The PDK used here is ASAP7 with modified .lib files: the timing, capacitance and power values were changed, while the .lef, .gds and wire RC files are unchanged. All results below are for the modified .lib, and differ from what the original PDK gives.

File: config.mk
export PLATFORM = asap7
export DESIGN_NAME = gearbox_stim_gen
export DESIGN_NICKNAME = d
export VERILOG_FILES = /design/src/rtl/gearbox_stim_pkg.sv /design/src/rtl/gearbox_stim_gen_lfsr.sv /design/src/rtl/gearbox_stim_gen.sv
export SDC_FILE = /design/constraint.sdc
export NUM_CORES = 1
export LEC_CHECK = 0
export BUFFER_PORTS_ARGS = -buffer_cell BUFx2_ASAP7_75t_R
export CAP_MARGIN = 20
export CORE_ASPECT_RATIO = 0.9
export CORE_MARGIN = 1.5
export CORE_UTILIZATION = 40
export CORNER = TC
export CTS_CLUSTER_DIAMETER = 8
export CTS_CLUSTER_SIZE = 16
export DETAILED_ROUTE_END_ITERATION = 12
export GPL_ROUTABILITY_DRIVEN = 1
export SLEW_MARGIN = 20
export SYNTH_ARGS = -nofsm -noshare
export SYNTH_HDL_FRONTEND = slang
export SYNTH_SLANG_ARGS = --single-unit
export TC_NLDM_LIB_FILES = /design/modified/asap7sc7p5t_AO_RVT_TT_nldm_211120.lib /design/modified/asap7sc7p5t_INVBUF_RVT_TT_nldm_220122.lib /design/modified/asap7sc7p5t_OA_RVT_TT_nldm_211120.lib /design/modified/asap7sc7p5t_SIMPLE_RVT_TT_nldm_211120.lib /design/modified/asap7sc7p5t_SEQ_RVT_TT_nldm_220123.lib
File: constraint.sdc
# times in ps, capacitances in fF
create_clock -name clk_200m -period 1190 [get_ports clk_200m]
set_input_delay 238 -clock clk_200m [delete_from_list [all_inputs] [get_ports clk_200m]]
set_output_delay 238 -clock clk_200m [all_outputs]
set_load 5 [all_outputs]
File: src/rtl/gearbox_stim_pkg.sv
// Shared definitions for the gearbox stimulus generator: mode encodings,
// FSM state type and LFSR constants. The PRBS feature is enabled by
// defining GEARBOX_STIM_PRBS_EN.
package gearbox_stim_pkg;

    localparam logic [1:0] MODE_INCR  = 2'd0;
    localparam logic [1:0] MODE_PRBS  = 2'd1;
    localparam logic [1:0] MODE_CONST = 2'd2;

    typedef enum logic [1:0] {
        ST_IDLE = 2'd0,
        ST_ON   = 2'd1,
        ST_OFF  = 2'd2
    } state_e;

    localparam int               LFSR_LEN      = 31;
    localparam int               LFSR_TAP      = 28;
    localparam logic [LFSR_LEN-1:0] LFSR_ZERO_SUB = 31'h7FFF_FFFF;

    // Collapses the raw mode input to the three behaviours the datapath knows.
    // Code 3, and PRBS when the LFSR is not built, both fall back to INCR.
    function automatic logic [1:0] eff_mode(input logic [1:0] m, input logic prbs_en);
        logic [1:0] r;
        r = MODE_INCR;
        if (m == MODE_CONST)
            r = MODE_CONST;
        else if (m == MODE_PRBS && prbs_en)
            r = MODE_PRBS;
        return r;
    endfunction

endpackage

File: src/rtl/gearbox_stim_gen_lfsr.sv
// Parallel PRBS31 (x^31 + x^28 + 1) word generator. Each load or advance
// steps the LFSR DATA_W times; the first bit produced lands in the word MSB.
// o_word is the word generated from the seed (during load) or from the
// current state, so the parent registers it on the same edge.
// Built only when GEARBOX_STIM_PRBS_EN is defined.
module gearbox_stim_lfsr
    import gearbox_stim_pkg::*;
#(
    parameter int DATA_W = 24
) (
    input  logic              clk_200m,
    input  logic              reset,
    input  logic              i_load,
    input  logic              i_advance,
    input  logic [DATA_W-1:0] i_seed,
    output logic [DATA_W-1:0] o_word
);

    logic [LFSR_LEN-1:0] r_state;
    logic [LFSR_LEN-1:0] w_seed31;
    logic [LFSR_LEN-1:0] w_src;
    logic [LFSR_LEN-1:0] w_nxt;
    logic [DATA_W-1:0]   w_word;

    generate
        if (DATA_W >= LFSR_LEN) begin : g_trunc
            assign w_seed31 = i_seed[LFSR_LEN-1:0];
        end else begin : g_ext
            assign w_seed31 = {{(LFSR_LEN-DATA_W){1'b0}}, i_seed};
        end
    endgenerate

    // Unroll DATA_W Fibonacci steps from either the fresh seed or the held state.
    always_comb begin
        w_src  = i_load ? ((w_seed31 == '0) ? LFSR_ZERO_SUB : w_seed31) : r_state;
        w_nxt  = w_src;
        w_word = '0;
        for (int i = 0; i < DATA_W; i++) begin
            w_word[DATA_W-1-i] = w_nxt[LFSR_LEN-1] ^ w_nxt[LFSR_TAP-1];
            w_nxt              = {w_nxt[LFSR_LEN-2:0], w_word[DATA_W-1-i]};
        end
    end

    // LFSR state moves only when a word is consumed.
    always_ff @(posedge clk_200m or posedge reset) begin
        if (reset)
            r_state <= '0;
        else if (i_load || i_advance)
            r_state <= w_nxt;
    end

    assign o_word = w_word;

endmodule

File: src/rtl/gearbox_stim_gen.sv
// Framed multi-channel stimulus source on a valid/ready stream.
// Data patterns: INCR (per-channel add, no inter-channel carry), CONST, and
// PRBS31 when GEARBOX_STIM_PRBS_EN is defined (otherwise PRBS acts as INCR).
// A programmable on/off duty pattern gaps the stream; data_last marks the
// final beat and done pulses once after it transfers.
//
//   state   | meaning
//   --------+---------------------------------------------------------
//   ST_IDLE | waiting for start with non-zero frame_len
//   ST_ON   | presenting beats, valid high, transfer on data_ready
//   ST_OFF  | burst gap, valid low for off_len cycles
module gearbox_stim_gen
    import gearbox_stim_pkg::*;
#(
    parameter  int CH_NUM = 3,
    parameter  int CH_W   = 8,
    parameter  int LEN_W  = 16,
    parameter  int GAP_W  = 8,
    localparam int DATA_W = CH_NUM * CH_W
) (
    input  logic              clk_200m,
    input  logic              reset,
    input  logic              start,
    input  logic [LEN_W-1:0]  frame_len,
    input  logic [GAP_W-1:0]  on_len,
    input  logic [GAP_W-1:0]  off_len,
    input  logic [1:0]        mode,
    input  logic [DATA_W-1:0] seed,
    input  logic [CH_W-1:0]   step,
    output logic              data_valid,
    input  logic              data_ready,
    output logic [DATA_W-1:0] data,
    output logic              data_last,
    output logic              busy,
    output logic              done
);

`ifdef GEARBOX_STIM_PRBS_EN
    localparam logic PRBS_EN = 1'b1;
`else
    localparam logic PRBS_EN = 1'b0;
`endif

    state_e            r_state, w_state_nxt;
    logic [LEN_W-1:0]  r_frame_len, w_frame_len_nxt;
    logic [GAP_W-1:0]  r_on_len, w_on_len_nxt;
    logic [GAP_W-1:0]  r_off_len, w_off_len_nxt;
    logic [1:0]        r_mode, w_mode_nxt;
    logic [CH_W-1:0]   r_step, w_step_nxt;
    logic [LEN_W-1:0]  r_beat_cnt, w_beat_cnt_nxt;
    logic [GAP_W-1:0]  r_on_cnt, w_on_cnt_nxt;
    logic [GAP_W-1:0]  r_off_cnt, w_off_cnt_nxt;
    logic [DATA_W-1:0] r_data, w_data_nxt;
    logic              r_valid, w_valid_nxt;
    logic              r_last, w_last_nxt;
    logic              r_busy, w_busy_nxt;
    logic              r_done, w_done_nxt;

    logic              w_accept;
    logic              w_xfer;
    logic              w_last_beat;
    logic [DATA_W-1:0] w_incr_word;
    logic [DATA_W-1:0] w_next_word;
    logic [DATA_W-1:0] w_first_word;

    assign w_accept    = (r_state == ST_IDLE) && start && (frame_len != '0);
    assign w_xfer      = (r_state == ST_ON) && r_valid && data_ready;
    assign w_last_beat = (r_beat_cnt == r_frame_len - LEN_W'(1));

`ifdef GEARBOX_STIM_PRBS_EN
    logic              w_lfsr_load;
    logic              w_lfsr_adv;
    logic [DATA_W-1:0] w_lfsr_word;

    assign w_lfsr_load = w_accept;
    assign w_lfsr_adv  = w_xfer && !w_last_beat && (r_mode == MODE_PRBS);

    gearbox_stim_lfsr #(
        .DATA_W (DATA_W)
    ) u_lfsr (
        .clk_200m  (clk_200m),
        .reset     (reset),
        .i_load    (w_lfsr_load),
        .i_advance (w_lfsr_adv),
        .i_seed    (seed),
        .o_word    (w_lfsr_word)
    );
`endif

    // Per-channel increment; each lane wraps on its own.
    always_comb begin
        w_incr_word = '0;
        for (int c = 0; c < CH_NUM; c++)
            w_incr_word[c*CH_W +: CH_W] = r_data[c*CH_W +: CH_W] + r_step;
    end

    // Select the word that follows the current one, and the first word of a frame.
    always_comb begin
        w_next_word  = w_incr_word;
        w_first_word = seed;
        if (r_mode == MODE_CONST)
            w_next_word = r_data;
`ifdef GEARBOX_STIM_PRBS_EN
        else if (r_mode == MODE_PRBS)
            w_next_word = w_lfsr_word;
        if (eff_mode(mode, PRBS_EN) == MODE_PRBS)
            w_first_word = w_lfsr_word;
`endif
    end

    // Next-state and next-output decode.
    always_comb begin
        w_state_nxt     = r_state;
        w_frame_len_nxt = r_frame_len;
        w_on_len_nxt    = r_on_len;
        w_off_len_nxt   = r_off_len;
        w_mode_nxt      = r_mode;
        w_step_nxt      = r_step;
        w_beat_cnt_nxt  = r_beat_cnt;
        w_on_cnt_nxt    = r_on_cnt;
        w_off_cnt_nxt   = r_off_cnt;
        w_data_nxt      = r_data;
        w_valid_nxt     = r_valid;
        w_last_nxt      = r_last;
        w_busy_nxt      = r_busy;
        w_done_nxt      = 1'b0;

        case (r_state)
            ST_IDLE: begin
                w_valid_nxt = 1'b0;
                w_last_nxt  = 1'b0;
                w_busy_nxt  = 1'b0;
                if (w_accept) begin
                    w_frame_len_nxt = frame_len;
                    w_on_len_nxt    = (on_len == '0) ? GAP_W'(1) : on_len;
                    w_off_len_nxt   = off_len;
                    w_mode_nxt      = eff_mode(mode, PRBS_EN);
                    w_step_nxt      = step;
                    w_beat_cnt_nxt  = '0;
                    w_on_cnt_nxt    = '0;
                    w_off_cnt_nxt   = '0;
                    w_data_nxt      = w_first_word;
                    w_valid_nxt     = 1'b1;
                    w_last_nxt      = (frame_len == LEN_W'(1));
                    w_busy_nxt      = 1'b1;
                    w_state_nxt     = ST_ON;
                end
            end
            ST_ON: begin
                if (w_xfer) begin
                    w_beat_cnt_nxt = r_beat_cnt + LEN_W'(1);
                    w_on_cnt_nxt   = r_on_cnt + GAP_W'(1);
                    if (w_last_beat) begin
                        w_valid_nxt  = 1'b0;
                        w_last_nxt   = 1'b0;
                        w_busy_nxt   = 1'b0;
                        w_done_nxt   = 1'b1;
                        w_on_cnt_nxt = '0;
                        w_state_nxt  = ST_IDLE;
                    end else begin
                        w_data_nxt = w_next_word;
                        w_last_nxt = (r_beat_cnt + LEN_W'(2) == r_frame_len);
                        if ((r_on_cnt + GAP_W'(1) == r_on_len) && (r_off_len != '0)) begin
                            w_valid_nxt   = 1'b0;
                            w_last_nxt    = 1'b0;
                            w_on_cnt_nxt  = '0;
                            w_off_cnt_nxt = r_off_len;
                            w_state_nxt   = ST_OFF;
                        end
                    end
                end
            end
            ST_OFF: begin
                w_off_cnt_nxt = r_off_cnt - GAP_W'(1);
                if (r_off_cnt == GAP_W'(1)) begin
                    w_valid_nxt = 1'b1;
                    w_last_nxt  = w_last_beat;
                    w_state_nxt = ST_ON;
                end
            end
            default: begin
                w_state_nxt = ST_IDLE;
            end
        endcase
    end

    // State register.
    always_ff @(posedge clk_200m or posedge reset) begin
        if (reset)
            r_state <= ST_IDLE;
        else
            r_state <= w_state_nxt;
    end

    // Latched configuration, counters and registered outputs.
    always_ff @(posedge clk_200m or posedge reset) begin
        if (reset) begin
            r_frame_len <= '0;
            r_on_len    <= '0;
            r_off_len   <= '0;
            r_mode      <= MODE_INCR;
            r_step      <= '0;
            r_beat_cnt  <= '0;
            r_on_cnt    <= '0;
            r_off_cnt   <= '0;
            r_data      <= '0;
            r_valid     <= 1'b0;
            r_last      <= 1'b0;
            r_busy      <= 1'b0;
            r_done      <= 1'b0;
        end else begin
            r_frame_len <= w_frame_len_nxt;
            r_on_len    <= w_on_len_nxt;
            r_off_len   <= w_off_len_nxt;
            r_mode      <= w_mode_nxt;
            r_step      <= w_step_nxt;
            r_beat_cnt  <= w_beat_cnt_nxt;
            r_on_cnt    <= w_on_cnt_nxt;
            r_off_cnt   <= w_off_cnt_nxt;
            r_data      <= w_data_nxt;
            r_valid     <= w_valid_nxt;
            r_last      <= w_last_nxt;
            r_busy      <= w_busy_nxt;
            r_done      <= w_done_nxt;
        end
    end

    assign data_valid = r_valid;
    assign data       = r_data;
    assign data_last  = r_last;
    assign busy       = r_busy;
    assign done       = r_done;

endmodule
File: asap7_excerpts/config.mk
# From asap7/config.mk (excerpt)
# The design's config.mk overrides what is set with ?=.
export DONT_USE_CELLS          = *x1p*_ASAP7* *xp*_ASAP7*
export DONT_USE_CELLS          += SDF* ICG*
export MIN_ROUTING_LAYER       ?= M2
export MIN_CLK_ROUTING_LAYER   ?= M4
export MAX_ROUTING_LAYER       ?= M7
File: asap7_excerpts/tech.lef
# From asap7/lef/asap7_tech_1x_201209.lef (excerpt)
LAYER M2
  TYPE ROUTING ;
  DIRECTION HORIZONTAL ;
  WIDTH 0.018 ;
  PITCH 0.045 0.036 ;
END M2
LAYER M3
  TYPE ROUTING ;
  DIRECTION VERTICAL ;
  PITCH 0.036 ;
  WIDTH 0.018 ;
END M3
LAYER M4
  TYPE ROUTING ;
  DIRECTION HORIZONTAL ;
  PITCH 0.048 ;
  WIDTH 0.024 ;
END M4
LAYER M5
  TYPE ROUTING ;
  DIRECTION VERTICAL ;
  PITCH 0.048 ;
  WIDTH 0.024 ;
END M5
LAYER M6
  TYPE ROUTING ;
  DIRECTION HORIZONTAL ;
  PITCH 0.064 ;
  WIDTH 0.032 ;
END M6
LAYER M7
  TYPE ROUTING ;
  DIRECTION VERTICAL ;
  PITCH 0.064 ;
  WIDTH 0.032 ;
  TYPE ROUTING ;
  DIRECTION VERTICAL ;
END M7
# From asap7/lef/asap7sc7p5t_28_R_1x_220121a.lef (excerpt)
SITE asap7sc7p5t
  CLASS CORE ;
  SIZE 0.054 BY 0.270 ;
END asap7sc7p5t
File: asap7_excerpts/setRC.tcl
# From asap7/setRC.tcl (excerpt)
# kohm/um and fF/um, for estimates until the routed wires are extracted.
set_layer_rc -layer M2 -resistance 4.62311E-02 -capacitance 1.84542E-01
set_layer_rc -layer M3 -resistance 3.63251E-02 -capacitance 1.53955E-01
set_layer_rc -layer M4 -resistance 2.03083E-02 -capacitance 1.89434E-01
set_layer_rc -layer M5 -resistance 1.93005E-02 -capacitance 1.71593E-01
set_layer_rc -layer M6 -resistance 1.18619E-02 -capacitance 1.76146E-01
set_layer_rc -layer M7 -resistance 1.25311E-02 -capacitance 1.47030E-01
set_wire_rc -signal -resistance 3.23151E-02 -capacitance 1.73323E-01
set_wire_rc -clock -resistance 5.13971E-02 -capacitance 1.44549E-01
File: asap7_excerpts/modified/cells.lib
/* modified .lib: these are not the original PDK's values */
/* An excerpt, not the whole library; the values are the modified ones that the flow read. Cells:
   for some kinds of gate, the type with the most total area after synthesis (run 1). Some cells of
   the worst setup path after synthesis (run 1) are included. Delay tables are given for some arcs
   of that path, cut to the rows and columns near its slews and loads. Of an arc's conditions, only
   those that set its delay on the path are kept. The other tables are samples, cut to their first
   index points. All files have the units and conditions of the first. Other cells, attributes and
   tables are omitted. */
/* /design/modified/asap7sc7p5t_AO_RVT_TT_nldm_211120.lib (modified) */
library (asap7sc7p5t_AO_RVT_TT_nldm_211120) {
  delay_model : table_lookup;
  capacitive_load_unit (1,ff);
  leakage_power_unit : "1pW";
  time_unit : "1ps";
  voltage_unit : "1V";
  input_threshold_pct_fall : 50;
  input_threshold_pct_rise : 50;
  nom_voltage : 0.7;
  output_threshold_pct_fall : 50;
  output_threshold_pct_rise : 50;
  slew_lower_threshold_pct_fall : 10;
  slew_lower_threshold_pct_rise : 10;
  slew_upper_threshold_pct_fall : 90;
  slew_upper_threshold_pct_rise : 90;
  lu_table_template (delay_template_7x7_x1) {
    variable_1 : input_net_transition;
    variable_2 : total_output_net_capacitance;
  }
  power_lut_template (power_template_7x7_x1) {
    variable_1 : input_transition_time;
    variable_2 : total_output_net_capacitance;
  }
  cell (AO21x1_ASAP7_75t_R) {
    area : 0.08748;
    leakage_power () {
      value : 65.5198;
    }
    pin (Y) {
      direction : output;
      function : "(A1 * A2) + (B)";
      max_capacitance : 46.08;
      internal_power () {
        related_pin : "B";
        when : "(!A1 * !A2)";
        rise_power (power_template_7x7_x1) {
          index_1 ("5, 10");
          index_2 ("0.72, 1.44");
          values ( \
            "0.102083, 0.106177", \
            "0.0978811, 0.101744" \
          );
        }
      }
    }
    pin (A1) {
      direction : input;
      capacitance : 0.761754;
      rise_capacitance : 0.761754;
      fall_capacitance : 0.750046;
    }
    pin (A2) {
      direction : input;
      capacitance : 0.780927;
      rise_capacitance : 0.780927;
      fall_capacitance : 0.780366;
    }
    pin (B) {
      direction : input;
      capacitance : 0.78191;
      rise_capacitance : 0.773379;
      fall_capacitance : 0.78191;
    }
  }
  cell (AOI21x1_ASAP7_75t_R) {
    area : 0.11664;
    pin (Y) {
      direction : output;
      function : "(!A1 * !B) + (!A2 * !B)";
      max_capacitance : 23.04;
      timing () {
        related_pin : "B";
        timing_sense : negative_unate;
        timing_type : combinational;
        when : "(A1 * !A2)";
        cell_rise (delay_template_7x7_x1) {
          index_1 ("5, 10, 20");
          index_2 ("0.36, 0.72");
          values ( \
            "7.21763, 8.4264", \
            "8.44985, 9.63836", \
            "10.7232, 12.2021" \
          );
        }
      }
    }
    pin (A1) {
      direction : input;
      capacitance : 1.52415;
      rise_capacitance : 1.5054;
      fall_capacitance : 1.52415;
    }
    pin (A2) {
      direction : input;
      capacitance : 1.31971;
      rise_capacitance : 1.31971;
      fall_capacitance : 1.31858;
    }
    pin (B) {
      direction : input;
      capacitance : 1.55409;
      rise_capacitance : 1.55409;
      fall_capacitance : 1.55139;
    }
  }
}
/* /design/modified/asap7sc7p5t_INVBUF_RVT_TT_nldm_220122.lib (modified) */
library (asap7sc7p5t_INVBUF_RVT_TT_nldm_211120) {
  lu_table_template (delay_template_7x7_x1) {
    variable_1 : input_net_transition;
    variable_2 : total_output_net_capacitance;
  }
  cell (BUFx2_ASAP7_75t_R) {
    area : 0.0729;
    leakage_power () {
      value : 73.67;
    }
    pin (Y) {
      direction : output;
      function : "A";
      max_capacitance : 92.16;
      timing () {
        related_pin : "A";
        timing_sense : positive_unate;
        timing_type : combinational;
        cell_fall (delay_template_7x7_x1) {
          index_1 ("5, 10, 20, 40");
          index_2 ("5.76, 11.52");
          values ( \
            "18.2107, 24.7919", \
            "19.3719, 25.9534", \
            "21.7705, 28.4214", \
            "26.3199, 32.9279" \
          );
        }
      }
    }
    pin (A) {
      direction : input;
      capacitance : 0.571679;
      rise_capacitance : 0.571679;
      fall_capacitance : 0.571626;
    }
  }
  cell (INVx1_ASAP7_75t_R) {
    area : 0.04374;
    leakage_power () {
      value : 42.4618;
    }
    pin (Y) {
      direction : output;
      function : "!A";
      max_capacitance : 46.08;
      timing () {
        related_pin : "A";
        timing_sense : negative_unate;
        timing_type : combinational;
        cell_rise (delay_template_7x7_x1) {
          index_1 ("5, 10, 20");
          index_2 ("0.72, 1.44");
          values ( \
            "6.21643, 8.85712", \
            "7.82942, 10.4543", \
            "10.4339, 13.7417" \
          );
        }
      }
    }
    pin (A) {
      direction : input;
      capacitance : 0.812106;
      rise_capacitance : 0.812106;
      fall_capacitance : 0.811738;
    }
  }
}
/* /design/modified/asap7sc7p5t_OA_RVT_TT_nldm_211120.lib (modified) */
library (asap7sc7p5t_OA_RVT_TT_nldm_211120) {
  lu_table_template (delay_template_7x7_x1) {
    variable_1 : input_net_transition;
    variable_2 : total_output_net_capacitance;
  }
  cell (OA21x2_ASAP7_75t_R) {
    area : 0.10206;
    leakage_power () {
      value : 149.37;
    }
    pin (Y) {
      direction : output;
      function : "(A1 * B) + (A2 * B)";
      max_capacitance : 92.16;
      timing () {
        related_pin : "A2";
        timing_sense : positive_unate;
        timing_type : combinational;
        cell_fall (delay_template_7x7_x1) {
          index_1 ("10, 20");
          index_2 ("2.88, 5.76");
          values ( \
            "18.5752, 22.2971", \
            "20.6223, 24.3536" \
          );
        }
      }
      timing () {
        related_pin : "B";
        timing_sense : positive_unate;
        timing_type : combinational;
        when : "(A1 * !A2)";
        cell_fall (delay_template_7x7_x1) {
          index_1 ("5, 10, 20");
          index_2 ("1.44, 2.88");
          values ( \
            "10.9908, 12.9328", \
            "12.1616, 14.1018", \
            "14.4999, 16.4401" \
          );
        }
      }
    }
    pin (A1) {
      direction : input;
      capacitance : 0.538043;
      rise_capacitance : 0.530731;
      fall_capacitance : 0.538043;
    }
    pin (A2) {
      direction : input;
      capacitance : 0.567344;
      rise_capacitance : 0.566406;
      fall_capacitance : 0.567344;
    }
    pin (B) {
      direction : input;
      capacitance : 0.555474;
      rise_capacitance : 0.555474;
      fall_capacitance : 0.548158;
    }
  }
  cell (OA31x2_ASAP7_75t_R) {
    area : 0.2187;
    pin (Y) {
      direction : output;
      function : "(A1 * B1) + (A2 * B1) + (A3 * B1)";
      max_capacitance : 92.16;
      timing () {
        related_pin : "A2";
        timing_sense : positive_unate;
        timing_type : combinational;
        cell_fall (delay_template_7x7_x1) {
          index_1 ("10, 20, 40");
          index_2 ("2.88, 5.76, 11.52");
          values ( \
            "18.642, 22.4243, 29.0207", \
            "20.2251, 24.0172, 30.6098", \
            "23.0326, 26.8673, 33.4848" \
          );
        }
      }
    }
    pin (A1) {
      direction : input;
      capacitance : 0.855303;
      rise_capacitance : 0.839596;
      fall_capacitance : 0.855303;
    }
    pin (A2) {
      direction : input;
      capacitance : 0.859727;
      rise_capacitance : 0.845594;
      fall_capacitance : 0.859727;
    }
    pin (A3) {
      direction : input;
      capacitance : 1.03173;
      rise_capacitance : 1.03173;
      fall_capacitance : 1.0303;
    }
    pin (B1) {
      direction : input;
      capacitance : 0.486746;
      rise_capacitance : 0.486746;
      fall_capacitance : 0.479228;
    }
  }
}
/* /design/modified/asap7sc7p5t_SIMPLE_RVT_TT_nldm_211120.lib (modified) */
library (asap7sc7p5t_SIMPLE_RVT_TT_nldm_211120) {
  lu_table_template (delay_template_7x7_x1) {
    variable_1 : input_net_transition;
    variable_2 : total_output_net_capacitance;
  }
  power_lut_template (power_template_7x7_x1) {
    variable_1 : input_transition_time;
    variable_2 : total_output_net_capacitance;
  }
  cell (AND3x1_ASAP7_75t_R) {
    area : 0.08748;
    leakage_power () {
      value : 82.6232;
    }
    pin (Y) {
      direction : output;
      function : "(A * B * C)";
      max_capacitance : 46.08;
      timing () {
        related_pin : "B";
        timing_sense : positive_unate;
        timing_type : combinational;
        cell_fall (delay_template_7x7_x1) {
          index_1 ("10, 20");
          index_2 ("0.72, 1.44, 2.88, 5.76");
          values ( \
            "8.83445, 10.2785, 12.918, 18.0143", \
            "10.6695, 12.1168, 14.7601, 19.8715" \
          );
        }
      }
    }
    pin (A) {
      direction : input;
      capacitance : 0.760784;
      rise_capacitance : 0.759942;
      fall_capacitance : 0.760784;
    }
    pin (B) {
      direction : input;
      capacitance : 0.713389;
      rise_capacitance : 0.713389;
      fall_capacitance : 0.69802;
    }
    pin (C) {
      direction : input;
      capacitance : 0.712454;
      rise_capacitance : 0.712454;
      fall_capacitance : 0.695667;
    }
  }
  cell (FAx1_ASAP7_75t_R) {
    area : 0.20412;
    leakage_power () {
      value : 99.7288;
    }
    pin (CON) {
      direction : output;
      function : "(!A * !B) + (!A * !CI) + (!B * !CI)";
      max_capacitance : 46.08;
      timing () {
        related_pin : "A";
        timing_sense : negative_unate;
        timing_type : combinational;
        cell_rise (delay_template_7x7_x1) {
          index_1 ("5, 10");
          index_2 ("0.72, 1.44, 2.88");
          values ( \
            "14.572, 18.8466, 27.3491", \
            "15.7858, 20.1012, 28.5933" \
          );
        }
      }
    }
    pin (SN) {
      direction : output;
      function : "(A * B * !CI) + (A * !B * CI) + (!A * B * CI) + (!A * !B * !CI)";
      max_capacitance : 46.08;
    }
    pin (A) {
      direction : input;
      capacitance : 2.21062;
      rise_capacitance : 2.20618;
      fall_capacitance : 2.21062;
    }
    pin (B) {
      direction : input;
      capacitance : 2.41602;
      rise_capacitance : 2.41499;
      fall_capacitance : 2.41602;
    }
    pin (CI) {
      direction : input;
      capacitance : 1.8083;
      rise_capacitance : 1.80568;
      fall_capacitance : 1.8083;
    }
  }
  cell (NAND2x1_ASAP7_75t_R) {
    area : 0.08748;
    leakage_power () {
      value : 51.0919;
    }
    pin (Y) {
      direction : output;
      function : "(!A) + (!B)";
      max_capacitance : 46.08;
      timing () {
        related_pin : "A";
        timing_sense : negative_unate;
        timing_type : combinational;
        cell_rise (delay_template_7x7_x1) {
          index_1 ("5, 10, 20");
          index_2 ("0.72, 1.44, 2.88");
          values ( \
            "6.33003, 8.13819, 11.6649", \
            "7.37642, 9.24394, 12.7589", \
            "9.60793, 11.4402, 14.9987" \
          );
        }
      }
    }
    pin (A) {
      direction : input;
      capacitance : 1.25753;
      rise_capacitance : 1.25753;
      fall_capacitance : 1.21154;
    }
    pin (B) {
      direction : input;
      capacitance : 1.25772;
      rise_capacitance : 1.25583;
      fall_capacitance : 1.25772;
    }
  }
  cell (NOR2x1_ASAP7_75t_R) {
    area : 0.08748;
    leakage_power () {
      value : 50.0583;
    }
    pin (Y) {
      direction : output;
      function : "(!A * !B)";
      max_capacitance : 46.08;
      timing () {
        related_pin : "A";
        timing_sense : negative_unate;
        timing_type : combinational;
        cell_rise (delay_template_7x7_x1) {
          index_1 ("5, 10");
          index_2 ("0.72, 1.44");
          values ( \
            "5.22283, 6.80169", \
            "6.06898, 7.66029" \
          );
        }
      }
    }
    pin (A) {
      direction : input;
      capacitance : 0.971319;
      rise_capacitance : 0.934831;
      fall_capacitance : 0.971319;
    }
    pin (B) {
      direction : input;
      capacitance : 0.986665;
      rise_capacitance : 0.986665;
      fall_capacitance : 0.984269;
    }
  }
  cell (OR3x1_ASAP7_75t_R) {
    area : 0.08748;
    leakage_power () {
      value : 47.4175;
    }
    pin (Y) {
      direction : output;
      function : "(A) + (B) + (C)";
      max_capacitance : 46.08;
    }
    pin (A) {
      direction : input;
      capacitance : 0.556018;
      rise_capacitance : 0.556018;
      fall_capacitance : 0.554047;
    }
    pin (B) {
      direction : input;
      capacitance : 0.519878;
      rise_capacitance : 0.509238;
      fall_capacitance : 0.519878;
    }
    pin (C) {
      direction : input;
      capacitance : 0.520147;
      rise_capacitance : 0.508515;
      fall_capacitance : 0.520147;
    }
  }
  cell (OR4x1_ASAP7_75t_R) {
    area : 0.10206;
    pin (Y) {
      direction : output;
      function : "(A) + (B) + (C) + (D)";
      max_capacitance : 46.08;
      timing () {
        related_pin : "D";
        timing_sense : positive_unate;
        timing_type : combinational;
        cell_fall (delay_template_7x7_x1) {
          index_1 ("5, 10, 20");
          index_2 ("0.72, 1.44");
          values ( \
            "31.1729, 34.6331", \
            "32.0319, 35.4814", \
            "33.6166, 37.0839" \
          );
        }
      }
    }
    pin (A) {
      direction : input;
      capacitance : 0.560404;
      rise_capacitance : 0.560404;
      fall_capacitance : 0.556948;
    }
    pin (B) {
      direction : input;
      capacitance : 0.518744;
      rise_capacitance : 0.50861;
      fall_capacitance : 0.518744;
    }
    pin (C) {
      direction : input;
      capacitance : 0.51491;
      rise_capacitance : 0.504807;
      fall_capacitance : 0.51491;
    }
    pin (D) {
      direction : input;
      capacitance : 0.533198;
      rise_capacitance : 0.521504;
      fall_capacitance : 0.533198;
    }
  }
  cell (TIEHIx1_ASAP7_75t_R) {
    area : 0.04374;
    leakage_power () {
      value : 0.587478;
    }
    pin (H) {
      direction : output;
      function : "1";
    }
  }
  cell (XNOR2x2_ASAP7_75t_R) {
    area : 0.16038;
    leakage_power () {
      value : 196.326;
    }
    pin (Y) {
      direction : output;
      function : "(A * B) + (!A * !B)";
      max_capacitance : 92.16;
      timing () {
        related_pin : "A";
        timing_sense : positive_unate;
        timing_type : combinational;
        when : "B";
        cell_rise (delay_template_7x7_x1) {
          index_1 ("5, 10, 20");
          index_2 ("1.44, 2.88");
          values ( \
            "16.3112, 19.0639", \
            "17.1712, 19.9236", \
            "18.8458, 21.589" \
          );
        }
      }
      internal_power () {
        related_pin : "B";
        when : "!A";
        rise_power (power_template_7x7_x1) {
          index_1 ("5, 10, 20");
          index_2 ("1.44, 2.88");
          values ( \
            "0.592526, 0.60201", \
            "0.587736, 0.596826", \
            "0.580681, 0.589772" \
          );
        }
      }
    }
    pin (A) {
      direction : input;
      capacitance : 1.25472;
      rise_capacitance : 1.24923;
      fall_capacitance : 1.25472;
    }
    pin (B) {
      direction : input;
      capacitance : 1.21305;
      rise_capacitance : 1.21305;
      fall_capacitance : 1.07814;
    }
  }
}
/* /design/modified/asap7sc7p5t_SEQ_RVT_TT_nldm_220123.lib (modified) */
library (asap7sc7p5t_SEQ_RVT_TT_nldm_220123) {
  lu_table_template (delay_template_7x7) {
    variable_1 : input_net_transition;
    variable_2 : total_output_net_capacitance;
  }
  power_lut_template (passive_power_template_7x1) {
    variable_1 : input_transition_time;
  }
  cell (DFFASRHQNx1_ASAP7_75t_R) {
    area : 0.37908;
    leakage_power () {
      value : 150.049;
    }
    pin (QN) {
      direction : output;
      function : "IQN";
      max_capacitance : 46.08;
      timing () {
        related_pin : "CLK";
        timing_sense : non_unate;
        timing_type : rising_edge;
        cell_rise (delay_template_7x7) {
          index_1 ("5, 10");
          index_2 ("0.72, 1.44, 2.88");
          values ( \
            "31.2845, 34.4483, 39.651", \
            "32.3365, 35.4993, 40.7055" \
          );
        }
      }
    }
    pin (CLK) {
      direction : input;
      capacitance : 0.587882;
      rise_capacitance : 0.587882;
      fall_capacitance : 0.585592;
      internal_power () {
        when : "(!D * !RESETN * !SETN * !QN)";
        rise_power (passive_power_template_7x1) {
          index_1 ("5, 10, 20");
          values ( \
            "0.280365, 0.277313, 0.272189" \
          );
        }
      }
    }
    pin (D) {
      direction : input;
      capacitance : 0.713332;
      rise_capacitance : 0.713332;
      fall_capacitance : 0.709619;
    }
    pin (RESETN) {
      direction : input;
      capacitance : 0.939533;
      rise_capacitance : 0.939533;
      fall_capacitance : 0.936401;
    }
    pin (SETN) {
      direction : input;
      capacitance : 1.3709;
      rise_capacitance : 1.36809;
      fall_capacitance : 1.3709;
    }
    ff (IQN,IQNN) {
      clear : "!SETN";
      clocked_on : "CLK";
      next_state : "!D";
      preset : "!RESETN";
    }
  }
}
The following results are with the modified .lib, not the original.
---- Word-level counts from Yosys, hierarchy flattened ----
Cells that the tools add are included.
word-level totals
  bits in registers ....................... 104
  output and inout bits ................... 28
  word-level logic and storage cells ...... 101
operators by class
  add/subtract/negate cells ............... 8
  equal/unequal tests ..................... 17
  mux-type cells .......................... 43
  reduce and logical (&&, ||, !) cells .... 19
operators with widths
  cell                                                                     number
  24-bit two-way mux                                                       4
  8-bit two-way mux                                                        8
  24-bit one-hot mux with 2 select lines                                   1
  16-bit equality test                                                     2
  16-bit two-way mux                                                       2
  16-bit one-hot mux with 2 select lines                                   1
  8-bit adder                                                              3
  8-bit one-hot mux with 3 select lines                                    1
  16-bit by 1-bit adder with 16-bit output (second input constant)         1
  16-bit by 2-bit adder with 16-bit output (second input constant)         1
  16-bit by 1-bit equality test with 1-bit output (second input constant)  1
  8-bit one-hot mux with 2 select lines                                    1
  16-bit nonzero test                                                      1
  16-bit by 1-bit subtractor with 16-bit output (second input constant)    1
  1-bit two-way mux                                                        15
  2-bit two-way mux                                                        6
  2-bit inequality test (second input constant)                            6
  5-bit AND reduction                                                      2
  3-bit AND reduction                                                      3
  8-bit by 1-bit adder with 8-bit output (second input constant)           1
  8-bit by 1-bit equality test with 1-bit output (second input constant)   1
  8-bit equality test                                                      1
  8-bit logical NOT                                                        1
  4-bit AND reduction                                                      2
  14 further kinds                                                         21

---- Longest topological paths before layout ----
Gate-level depths: netlist (run 1).
  depth in word-level cells ............... 7
  gate-level depth with buffers ........... 16
  mapped depth without buffers ............ 15

---- Least setup slack after synthesis (run 1) ----
Ideal clock, no wire load.
  path type ............................... in2reg
  from .................................... in frame_len[10]
  to ...................................... reg r_data[18], in the netlist data[18]
  library setup time ...................... 13.5 ps
  arrival ................................. 419.0 ps
  slack ................................... 757.5 ps
  stages .................................. 9
  path through ............................ OR4x1 OR3x1 OA31x2 OA21x2 OA21x2 BUFx2 BUFx2 AND3x1 AOI21x1
on the way
  word-level cells in the longest chain between the ends .. 4
ends and longest elaborated chain
  what                                    line                     RTL
  from (decl)                             gearbox_stim_gen.sv:24   input logic [LEN_W-1:0] frame_len,
  16-bit nonzero test                     gearbox_stim_gen.sv:66   assign w_accept = (r_state == ST_IDLE) && start && (frame_len != '0);
  1-bit logical AND                       gearbox_stim_gen.sv:66
  2-bit inequality test (no source line)  -
  5-bit AND reduction (no source line)    -
  to (signal assigned)                    gearbox_stim_gen.sv:220  r_data <= w_data_nxt;
  to (decl)                               gearbox_stim_gen.sv:53   logic [DATA_W-1:0] r_data, w_data_nxt;
No other way between the ends.
A chain may end at the register's enable or synchronous reset.

---- Worst setup path after layout (run 1) ----
  from .................................... in frame_len[15]
  to ...................................... reg r_off_cnt[7]
on the way
  word-level cells in the longest chain between the ends .. 4
ends and longest elaborated chain
  what                                    line                     RTL
  16-bit nonzero test                     gearbox_stim_gen.sv:66
  1-bit logical AND                       gearbox_stim_gen.sv:66
  2-bit inequality test (no source line)  -
  5-bit AND reduction (no source line)    -
  to (signal assigned)                    gearbox_stim_gen.sv:219  r_off_cnt <= w_off_cnt_nxt;
  to (decl)                               gearbox_stim_gen.sv:52   logic [GAP_W-1:0] r_off_cnt, w_off_cnt_nxt;
No other way between the ends.

---- Use of the excerpt's cells after synthesis (run 1) ----
instances and area
  library cell                   number  area (um2)
  DFFASRHQNx1                    103     39.045
  XNOR2x2                        42      6.736
  AO21x1                         61      5.336
  OA21x2                         48      4.899
  AND3x1                         47      4.112
  NAND2x1                        47      4.112
  INVx1                          87      3.805
  BUFx2                          45      3.280
  FAx1                           15      3.062
  AOI21x1                        25      2.916
  NOR2x1                         28      2.449
  OR3x1                          28      2.449
  OR4x1                          22      2.245
  OA31x2                         3       0.656
  TIEHIx1                        1       0.044
  types not in the excerpt (25)  183     23.561
  all cells                      785     108.708

---- Cell delays on the worst setup path before layout (run 1) ----
Ideal clock, no wire load.
launch
  path type ............................... in2reg
  arrival at the input port ............... 238.0 ps
arcs
  library cell  pins     transitions   slew at the input (ps)  fanout  output load (fF)  cell delay (ps)  output arrival (ps)
  OR4x1         D to Y   fall to fall  0.0                     1       0.52              29.4             267.4
  OR3x1         C to Y   fall to fall  10.7                    2       1.38              27.6             295.0
  OA31x2        A2 to Y  fall to fall  14.0                    8       5.61              22.9             317.9
  OA21x2        A2 to Y  fall to fall  17.5                    6       4.14              21.7             339.6
  OA21x2        B to Y   fall to fall  13.2                    1       0.57              11.7             351.3
  BUFx2         A to Y   fall to fall  5.6                     10      9.36              22.5             373.8
  BUFx2         A to Y   fall to fall  24.1                    10      6.98              24.1             397.9
  AND3x1        B to Y   fall to fall  18.9                    1       1.55              12.1             410.0
  AOI21x1       B to Y   fall to rise  7.3                     1       0.71              9.0              419.0
at the end point
  arrival ................................. 419.0 ps
  required time ........................... 1176.5 ps
  slack ................................... 757.5 ps

The following results are with the modified .lib, not the original.
==> results.sh, run 1 <==
export IMPL_endpoint_kind="flip-flop"
export IMPL_ys_seq_elements=103
export IMPL_grt_pass1_vias=7019
export IMPL_hold_path_class="reg -> reg"
export IMPL_totalWireLength_mm=2.42
export IMPL_clock_fmax_mhz=1960
export IMPL_leakage_nw=50.1
export IMPL_powerDensity_nw_per_um2=6630
export IMPL_clock_latency_ps=49
export IMPL_rrSetupSlack_ps=745
export IMPL_synthCells=785
export IMPL_cp_max_fo=50
export IMPL_p_sw_share_pct=46.8
export IMPL_final_antenna_net_count=0
export IMPL_ys_types=40
export IMPL_crit_required_ps=1223
export IMPL_clkSinkCount=103
export IMPL_grt_usage_pct=7.73
export IMPL_start_util_pct=40.7
export IMPL_ios=98
export IMPL_m4WireLength_um=240
export IMPL_clkPwrFrac_pct=7.2
export IMPL_status="completed"
export IMPL_combPwrFrac_pct=62.7
export IMPL_fp_row_count=57
export IMPL_drc_errors=0
export IMPL_die_area_um2=380
export IMPL_io_buffer_count=97
export IMPL_yosysSeqAreaShare_pct=35.9
export IMPL_ctsHoldBuffers=0
export IMPL_die_h_um=18.6
export IMPL_worstHoldStart="r_off_cnt[5]"
export IMPL_synth_async_reset_ratio_pct=100
export IMPL_cts_htree_levels=3
export IMPL_hold_path_end="r_off_cnt[5]"
export IMPL_dr_total_vias=7911
export IMPL_layout_drive_gt1_share_pct=30.4
export IMPL_grt_overflow=0
export IMPL_placed_cells_incl_taps=1043
export IMPL_post_cts_resized=0
export IMPL_worst_pin_slew_ps=225
export IMPL_die_w_um=20.4
export IMPL_rr_worst_depth=7
export IMPL_grt_pass1_wl_mm=3.72
export IMPL_syn_avg_cell_area_um2=0.138
export IMPL_reg2reg_to="data[0]"
export IMPL_finalPower_mw=0.803
export IMPL_holdPathStages=1
export IMPL_crit_type="in -> reg"
export IMPL_grt_max_degree=104
export IMPL_post_cts_setup_buffers=0
export IMPL_fillers=1414
export IMPL_ir_drop_mv=1.50
export IMPL_avgRoutedWirePerCell_um=2.28
export IMPL_setup_tns_ps=0
export IMPL_seqPwrFrac_pct=30.1
export IMPL_cts_made_buffers=9
export IMPL_viasPerCell=7.46
export IMPL_coreArea_um2=267
export IMPL_dr_pass1_iters=4
export IMPL_final_cell_mix="103 x DFFASRHQNx1, 103 x TIEHIx1, 97 x BUFx2"
export IMPL_rsz0062_at_grt="no"
export IMPL_fin_skew_ps=5.06
export IMPL_yosysWarnings=1
export IMPL_drtIter0Drc=216
export IMPL_dp_hpwl_mm=1.78
export IMPL_startpoint_type="input pin"
export IMPL_cts_tree="built"
export IMPL_relSlewSlack_pct=29.7
export IMPL_synth_flop_cell="DFFASRHQNx1"
export IMPL_cts_root_buf="BUFx4"
export IMPL_p_int_mw=0.427
export IMPL_wl_m3_mm=1.12
export IMPL_crit_arrival_ps=543
export IMPL_maxSlewViolCount=0
export IMPL_nNetsFinal=1028
export IMPL_clock_path_buffers=2
export IMPL_routabilityCongestion=0.573
export IMPL_mappedNetlistArea_um2=109
export IMPL_p_sw_mw=0.375
export IMPL_r2r_start="r_frame_len[5]"
export IMPL_final_setup_viol_count=0
export IMPL_period_minus_slack_ps=509
export IMPL_clk_pin_slew_ps=24
export IMPL_regArea_um2=39.0
export IMPL_m2Wirelength_um=981
export IMPL_finalCritPeriodShare_pct=42.8
export IMPL_areaGrowthSynthToFinish_pct=11.5
export IMPL_diodes=0
export IMPL_hold_viol_final=0
export IMPL_cap_violations=0
export IMPL_multiInputGateArea_um2=60.8
export IMPL_final_cells=1061
==> worst max-delay path by stage <==
| stage | startpoint | endpoint | slack (ps) | depth (start not counted) |
|---|---|---|---|---|
| 6_report | frame_len[15] | r_off_cnt[7] | 681 | 10 |
| 3_3_place_gp | frame_len[6] | r_off_cnt[1] | 574 | 9 |
| 5_1_grt | frame_len[9] | r_off_cnt[7] | 676 | 10 |
| 4_1_cts | frame_len[6] | r_off_cnt[7] | 626 | 9 |
| 2_1_floorplan | reset | busy | 625 | 1 |
| 3_5_place_dp | frame_len[9] | r_off_cnt[3] | 570 | 9 |
==> metal layers <==
layer | track usage (%) | vias to the layer above | share of wire, %
M2 | 19.1 | 4493 | 41
M4 | 2.45 | 70 | 9.9
M3 | 14.4 | 459 | 46
M7 | 0 | - | 0
M1 | - | 2889 | -
M5 | 2.07 | 0 | 3.2
M6 | 0 | 0 | 0
==> critical path, stage by stage <==
cell	delay (ps)
BUFx2	12
OR4x1	36
OR3x1	30
OA31x2	40
NAND2x1	27
BUFx12	26
BUFx3	44
AND2x2	22
AOI211x1	21
OAI22x1	19
==> layout make-up <==
type / instances / share of cell area [%]
flip-flops and latches: 103 / 32.2
repair buffers: 102 / 6.75
tie cells: 103 / 3.72
well taps: 114 / 2.74
multi-input cells: 537 / 50.2
inverters: 87 / 3.16
clock inverters: 5 / 0.325
clock buffers: 10 / 0.854
==> power by group through the flow <==
stage	clock [mW]	sequential [mW]	combinational, mW
2_1_floorplan	0	0.211	0.492
3_3_place_gp	0	0.245	0.500
3_5_place_dp	0	0.244	0.501
4_1_cts	0.0590	0.242	0.502
5_1_grt	0.0618	0.246	0.525
6_report	0.0575	0.242	0.503
==> state kept, by name (all words and copies together) (netlist names) <==
name and cells:
r_on_cnt 8, r_step 8, data_last 1, r_on_len 8, r_frame_len 16, r_off_cnt 8
r_off_len 8, r_state 2, r_mode 1, data 24, data_valid 1, r_beat_cnt 16
busy 1, done 1
==> cell usage after synthesis, types with 8 or more instances <==
cell type / number / area share (%)
AND2x2: 24 / 1.9
AND3x1: 47 / 3.8
AND4x1: 17 / 1.6
AND5x1: 12 / 1.3
AO21x1: 61 / 4.9
AO32x1: 12 / 1.3
AOI21x1: 25 / 2.7
BUFx2: 45 / 3.0
DFFASRHQNx1: 103 / 36
FAx1: 15 / 2.8
INVx1: 87 / 3.5
NAND2x1: 47 / 3.8
NOR2x1: 28 / 2.3
OA211x2: 8 / 0.86
OA21x2: 48 / 4.5
OAI21x1: 12 / 1.3
OAI22x1: 10 / 1.3
OR2x2: 8 / 0.64
OR3x1: 28 / 2.3
OR4x1: 22 / 2.1
XNOR2x2: 42 / 6.2
XOR2x2: 20 / 3.0
==> per-stage QoR <==
step	hold WS, ps	utilization (%)	setup slack, ps	area (um^2)
floorplan	33.6	-	625	113
global placement	35.9	44.6	574	119
detailed placement	36.0	44.6	570	119
CTS	35.3	45.1	626	120
global route	36.1	45.4	676	121
finish	35.5	45.4	681	121
==> cell families after synthesis <==
group | Yosys count | synth area share (%)
buffers and inverters | 144 | 8.07
AO/OA/AOI/OAI | 204 | 21.1
other | 1 | 0.0402
AND/OR/NAND/NOR | 248 | 21.9
flip-flops | 103 | 35.9
adder cells (fa/ha/maj) | 21 | 3.54
XOR/XNOR | 64 | 9.47
Power figures use the tool's default switching activity.
==> run 2: changes to the inputs <==
- ABC_AREA: not set -> 1
- clock period: 1190 -> 510 ps (I/O delays scaled with it)
The following results are with the modified .lib, not the original.
==> results.sh, run 2 <==
export IMPL_viasPerCell=6.63
export IMPL_post_cts_setup_buffers=0
export IMPL_use_m3_pct=14.4
export IMPL_cts_root_buf="BUFx4"
export IMPL_setup_tns_ps=0
export IMPL_status="completed"
export IMPL_hold_path_end="busy"
export IMPL_yosysTopAreaCell="DFFASRHQNx1"
export IMPL_hold_path_class="reg -> reg"
export IMPL_final_cell_mix="204 x NOR2x1, 115 x INVx1, 103 x DFFASRHQNx1, 103 x TIEHIx1, 97 x BUFx2"
export IMPL_p_sw_share_pct=33.3
export IMPL_routabilityCongestion=0.559
export IMPL_crit_required_ps=554
export IMPL_syn_avg_cell_area_um2=0.130
export IMPL_ir_drop_mv=1.63
export IMPL_coreArea_um2=315
export IMPL_mappedNetlistArea_um2=129
export IMPL_clkPwrFrac_pct=40.4
export IMPL_path_cells="INVx1 -> FAx1 -> INVx1 -> FAx1 -> INVx1 -> FAx1 -> INVx1 -> FAx1 -> INVx1 -> FAx1 -> FAx1 -> XOR2x2 -> AOI21x1 -> OA21x2 -> AO21x1 -> NOR3x1 -> NOR2x2"
export IMPL_rrSetupSlack_ps=151
export IMPL_powerDensity_nw_per_um2=2460
export IMPL_cap_violations=0
export IMPL_grt_pass1_vias=7920
export IMPL_dp_hpwl_mm=2.01
export IMPL_worstHoldStart="busy"
export IMPL_grtUsagem4_pct=1.90
export IMPL_clock_latency_ps=49
export IMPL_reg2reg_to="data[23]"
export IMPL_endpoint_kind="flip-flop"
export IMPL_io_buffer_count=97
export IMPL_crit_arrival_ps=403
export IMPL_crit_type="reg -> reg"
export IMPL_largest_reg_flops=24
export IMPL_multiInputGateArea_um2=79.2
export IMPL_dr_total_vias=8505
export IMPL_yosysWarnings=1
export IMPL_die_area_um2=438
export IMPL_layout_drive_gt1_share_pct=24.1
export IMPL_nNetsFinal=1238
export IMPL_dr_pass1_iters=2
export IMPL_ys_top_cells_by_count="204 x NOR2x1, 117 x INVx1, 103 x DFFASRHQNx1"
export IMPL_place_area_um2=140
export IMPL_final_core_util_pct=44.8
export IMPL_startpoint_type="flip-flop"
export IMPL_p_sw_mw=0.116
export IMPL_ios=98
export IMPL_holdPathStages=1
export IMPL_fin_skew_ps=5.29
export IMPL_clock_fmax_mhz=2790
export IMPL_slowest_delay_ps=40
export IMPL_clock_path_buffers=2
export IMPL_seqPwrFrac_pct=51.1
export IMPL_diodes=0
export IMPL_layout_commonest_cell="NOR2x1"
export IMPL_grt_most_used_layer="M2"
export IMPL_totalWireLength_mm=2.62
export IMPL_clkSinkCount=103
export IMPL_die_h_um=20.0
export IMPL_synthTopCellsByArea="DFFASRHQNx1 30%, NOR2x1 14%, NOR3x1 8.0%"
export IMPL_crit_cells=17
export IMPL_hold_viol_final=0
export IMPL_ctsHoldBuffers=0
export IMPL_grt_max_degree=91
export IMPL_cp_max_fo=3
export IMPL_drtIter0Drc=135
export IMPL_post_cts_resized=0
export IMPL_finalPower_mw=0.348
export IMPL_clk_pin_slew_ps=24
export IMPL_netlist_area_leader_share_pct=30.4
export IMPL_final_area_um2=141
export IMPL_critPathBufInv=5
export IMPL_synth_most_common_cell="NOR2x1"
export IMPL_rr_worst_depth=17
export IMPL_regArea_um2=39.0
export IMPL_grt_overflow=0
export IMPL_rsz0062_at_grt="no"
export IMPL_relSlewSlack_pct=36.8
export IMPL_final_antenna_net_count=0
export IMPL_maxSlewViolCount=0
export IMPL_synth_flop_cell="DFFASRHQNx1"
export IMPL_crit_slowest_cell="DFFASRHQNx1"
export IMPL_cp_common_cell="FAx1"
export IMPL_synth_async_reset_ratio_pct=100
export IMPL_combPwrFrac_pct=8.5
export IMPL_worst_pin_slew_ps=202
export IMPL_crit_family="adder cells"
export IMPL_r2r_start="r_step[1]"
export IMPL_synthCells=989
export IMPL_fillers=1658
export IMPL_cts_made_buffers=9
export IMPL_finalCritPeriodShare_pct=70.4
export IMPL_final_setup_viol_count=0
export IMPL_p_int_mw=0.232
export IMPL_die_w_um=21.9
export IMPL_drc_errors=0
export IMPL_yosysSeqAreaShare_pct=30.4
export IMPL_cts_tree="built"
export IMPL_leakage_nw=78.3
export IMPL_avgRoutedWirePerCell_um=2.04
export IMPL_grtUsagem2_pct=17.4
export IMPL_period_minus_slack_ps=359
export IMPL_grt_usage_pct=7.29
export IMPL_grt_pass1_wl_mm=4.15
export IMPL_ys_types=36
export IMPL_fp_row_count=62
export IMPL_areaGrowthSynthToFinish_pct=9.91
export IMPL_cts_htree_levels=3
export IMPL_ys_seq_elements=103
export IMPL_start_util_pct=40.7
## run 2: worst max-delay path by stage
| stage | startpoint | to | slack (ps) |
|---|---|---|---|
| floorplan | reset | busy | 81 |
| global placement | r_step[1] | data[15] | 157 |
| detailed placement | r_step[1] | data[23] | 153 |
| CTS | r_step[1] | data[23] | 150 |
| global route | r_step[1] | data[23] | 132 |
| finish | r_step[1] | data[23] | 151 |
## run 2: power by group through the flow
stage	combinational (mW)	sequential [mW]	clock (mW)
detailed placement	0.0298	0.184	0
global route	0.0316	0.178	0.150
finish	0.0296	0.178	0.141
floorplan	0.0172	0.185	0
global placement	0.0297	0.184	0
CTS	0.0298	0.178	0.144
## run 2: logic make-up after synthesis
kind of cell,Yosys count,share of synthesized area (%)
buf+inv,175,7.97
flops,103,30.4
other cells,1,0.0340
compound gates,145,11.5
simple gates,496,40.9
fa+ha+maj,15,2.38
xor+xnor,54,6.76
## run 2: per-stage QoR
step / hold WS, ps / setup WS [ps] / instances
2_1_floorplan: 33.7 / 81.0 / 1091
3_3_place_gp: 35.0 / 157 / 1266
3_5_place_dp: 35.0 / 153 / 1266
4_1_cts: 34.4 / 150 / 1282
5_1_grt: 35.7 / 132 / 1282
6_report: 34.4 / 151 / 1282
## run 2: cell type report
| class | instances | area share, % |
|---|---|---|
| tap | 124 | 2.56 |
| inverter | 121 | 3.82 |
| multi-input combinational | 710 | 56.1 |
| sequential | 103 | 27.6 |
| clock buffer | 14 | 1.03 |
| timing repair buffer | 105 | 5.58 |
| tie | 103 | 3.19 |
| clock inverter | 2 | 0.124 |
## run 2: per-layer routing
layer | up-vias | wire length [um]
M6 | 0 | 0
M3 | 331 | 1260
M1 | 3319 | -
M5 | 0 | 94
M4 | 68 | 172
M7 | - | 0
M2 | 4787 | 1100
==> run 3: changes to the inputs <==
- clock period: 510 -> 376 ps (I/O delays scaled with it)
The following results are with the modified .lib, not the original.
==> results.sh, run 3 (synthesis results as in run 2) <==
export IMPL_cap_violations=0
export IMPL_p_sw_mw=0.154
export IMPL_die_w_um=21.9
export IMPL_viasPerCell=6.65
export IMPL_die_area_um2=438
export IMPL_wl_m3_mm=1.25
export IMPL_nNetsFinal=1245
export IMPL_powerDensity_nw_per_um2=3300
export IMPL_status="completed"
export IMPL_diodes=0
export IMPL_fin_hold_ws_ps=35.8
export IMPL_leakage_nw=79.2
export IMPL_p_sw_share_pct=32.9
export IMPL_place_area_um2=140
export IMPL_finalCritPeriodShare_pct=94.3
export IMPL_hold_viol_final=0
export IMPL_clock_fmax_mhz=2820
export IMPL_cts_htree_levels=3
export IMPL_startpoint_type="flip-flop"
export IMPL_final_setup_viol_count=0
export IMPL_crit_type="reg -> reg"
export IMPL_m2Wirelength_mm=1.11
export IMPL_dp_hpwl_mm=2.04
export IMPL_ctsHoldBuffers=0
export IMPL_seqPwrFrac_pct=51.4
export IMPL_die_h_um=20.0
export IMPL_rr_worst_depth=17
export IMPL_start_util_pct=40.7
export IMPL_ir_drop_mv=1.87
export IMPL_fin_skew_ps=5.29
export IMPL_crit_arrival_ps=393
export IMPL_totalWireLength_mm=2.63
export IMPL_cts_root_buf="BUFx4"
export IMPL_routabilityCongestion=0.567
export IMPL_areaGrowthSynthToFinish_pct=10.5
export IMPL_maxSlewViolCount=0
export IMPL_hold_path_class="reg -> reg"
export IMPL_reg2reg_to="data[23]"
export IMPL_rsz0062_at_grt="no"
export IMPL_final_area_um2=142
export IMPL_io_buffer_count=97
export IMPL_clk_pin_slew_ps=25
export IMPL_clock_latency_ps=49
export IMPL_largest_reg_flops=24
export IMPL_grt_usage_pct=7.30
export IMPL_final_cell_mix="204 x NOR2x1, 115 x INVx1, 103 x DFFASRHQNx1, 103 x TIEHIx1, 97 x BUFx2"
export IMPL_period_minus_slack_ps=354
export IMPL_dr_pass1_iters=3
export IMPL_grt_max_degree=56
export IMPL_fp_row_count=62
export IMPL_cp_max_fo=3
export IMPL_coreArea_um2=315
export IMPL_final_core_util_pct=45.0
export IMPL_combPwrFrac_pct=8.6
export IMPL_rrSetupSlack_ps=22
export IMPL_drtIter0Drc=130
export IMPL_cts_tree="built"
export IMPL_avgRoutedWirePerCell_um=2.04
export IMPL_endpoint_kind="flip-flop"
export IMPL_crit_required_ps=414
export IMPL_grt_pass1_wl_mm=4.16
export IMPL_layout_drive_gt1_share_pct=24.5
export IMPL_final_antenna_net_count=0
export IMPL_layout_commonest_cell="NOR2x1"
export IMPL_ios=98
export IMPL_worst_pin_slew_ps=197
export IMPL_dr_total_vias=8573
export IMPL_relSlewSlack_pct=38.6
export IMPL_post_cts_resized=0
export IMPL_clkSinkCount=103
export IMPL_setup_tns_ps=0
export IMPL_clkPwrFrac_pct=40.0
export IMPL_grt_overflow=0
export IMPL_crit_end="data[23]"
export IMPL_grt_pass1_vias=7882
export IMPL_r2r_start="r_step[1]"
export IMPL_m4WireLength_um=168
export IMPL_drc_errors=0
export IMPL_cts_made_buffers=9
export IMPL_post_cts_setup_buffers=0
export IMPL_clock_path_buffers=2
export IMPL_startpoint="r_step[1]"
export IMPL_p_int_mw=0.315
## run 3: worst min path at each step
stage / start / endpoint / slack, ps / cells past startpoint
3_5_place_dp: busy / busy / 36 / 1
4_1_cts: busy / busy / 35 / 1
5_1_grt: busy / busy / 37 / 1
6_report: r_mode[1] / r_mode[1] / 36 / 1
3_3_place_gp: busy / busy / 35 / 1
2_1_floorplan: busy / busy / 34 / 1
## run 3: cell type report
cell class	instances	area, um^2
Fill cell	1686	173
Tie cell	103	4.51
Clock buffer	14	1.46
Inverter	121	5.39
Clock inverter	2	0.160
Sequential cell	103	39.0
Multi-Input combinational cell	710	79.2
Tap cell	124	3.62
Timing Repair Buffer	112	8.62
## run 3: critical path, cell delays in order (launching register included)
cell,delay [ps]
DFFASRHQNx1,39
INVx1,29
FAx1,26
INVx1,16
FAx1,18
INVx1,17
FAx1,18
INVx1,18
FAx1,19
INVx1,16
FAx1,24
FAx1,22
XOR2x2,25
AOI21x1,9
OA21x2,16
AO21x1,13
NOR3x1,10
NOR2x2,6
## run 3: power by group through the flow
stage	combinational [mW]	sequential (mW)	clock [mW]
final	0.0403	0.241	0.188
after global routing	0.0430	0.241	0.201
after CTS	0.0404	0.241	0.193
after detailed placement	0.0403	0.249	0
after floorplan	0.0234	0.250	0
after global placement	0.0403	0.249	0
## run 3: per-stage QoR
step | setup WS [ps] | std cells | power [mW]
6_report | 21.6 | 1289 | 0.469
5_1_grt | 2.86 | 1289 | 0.485
4_1_cts | 17.6 | 1289 | 0.475
3_5_place_dp | 20.8 | 1273 | 0.289
3_3_place_gp | 23.4 | 1273 | 0.289
2_1_floorplan | 39.8 | 1091 | 0.273
## run 3: per-layer routing
metal | GRT usage (%) | up-vias | part of all wire, %
M1 | - | 3332 | -
M2 | 17.7 | 4815 | 42
M3 | 14.2 | 354 | 47
M4 | 1.95 | 72 | 6.4
M5 | 1.86 | 0 | 3.8
M6 | 0 | 0 | 0
M7 | 0 | - | 0
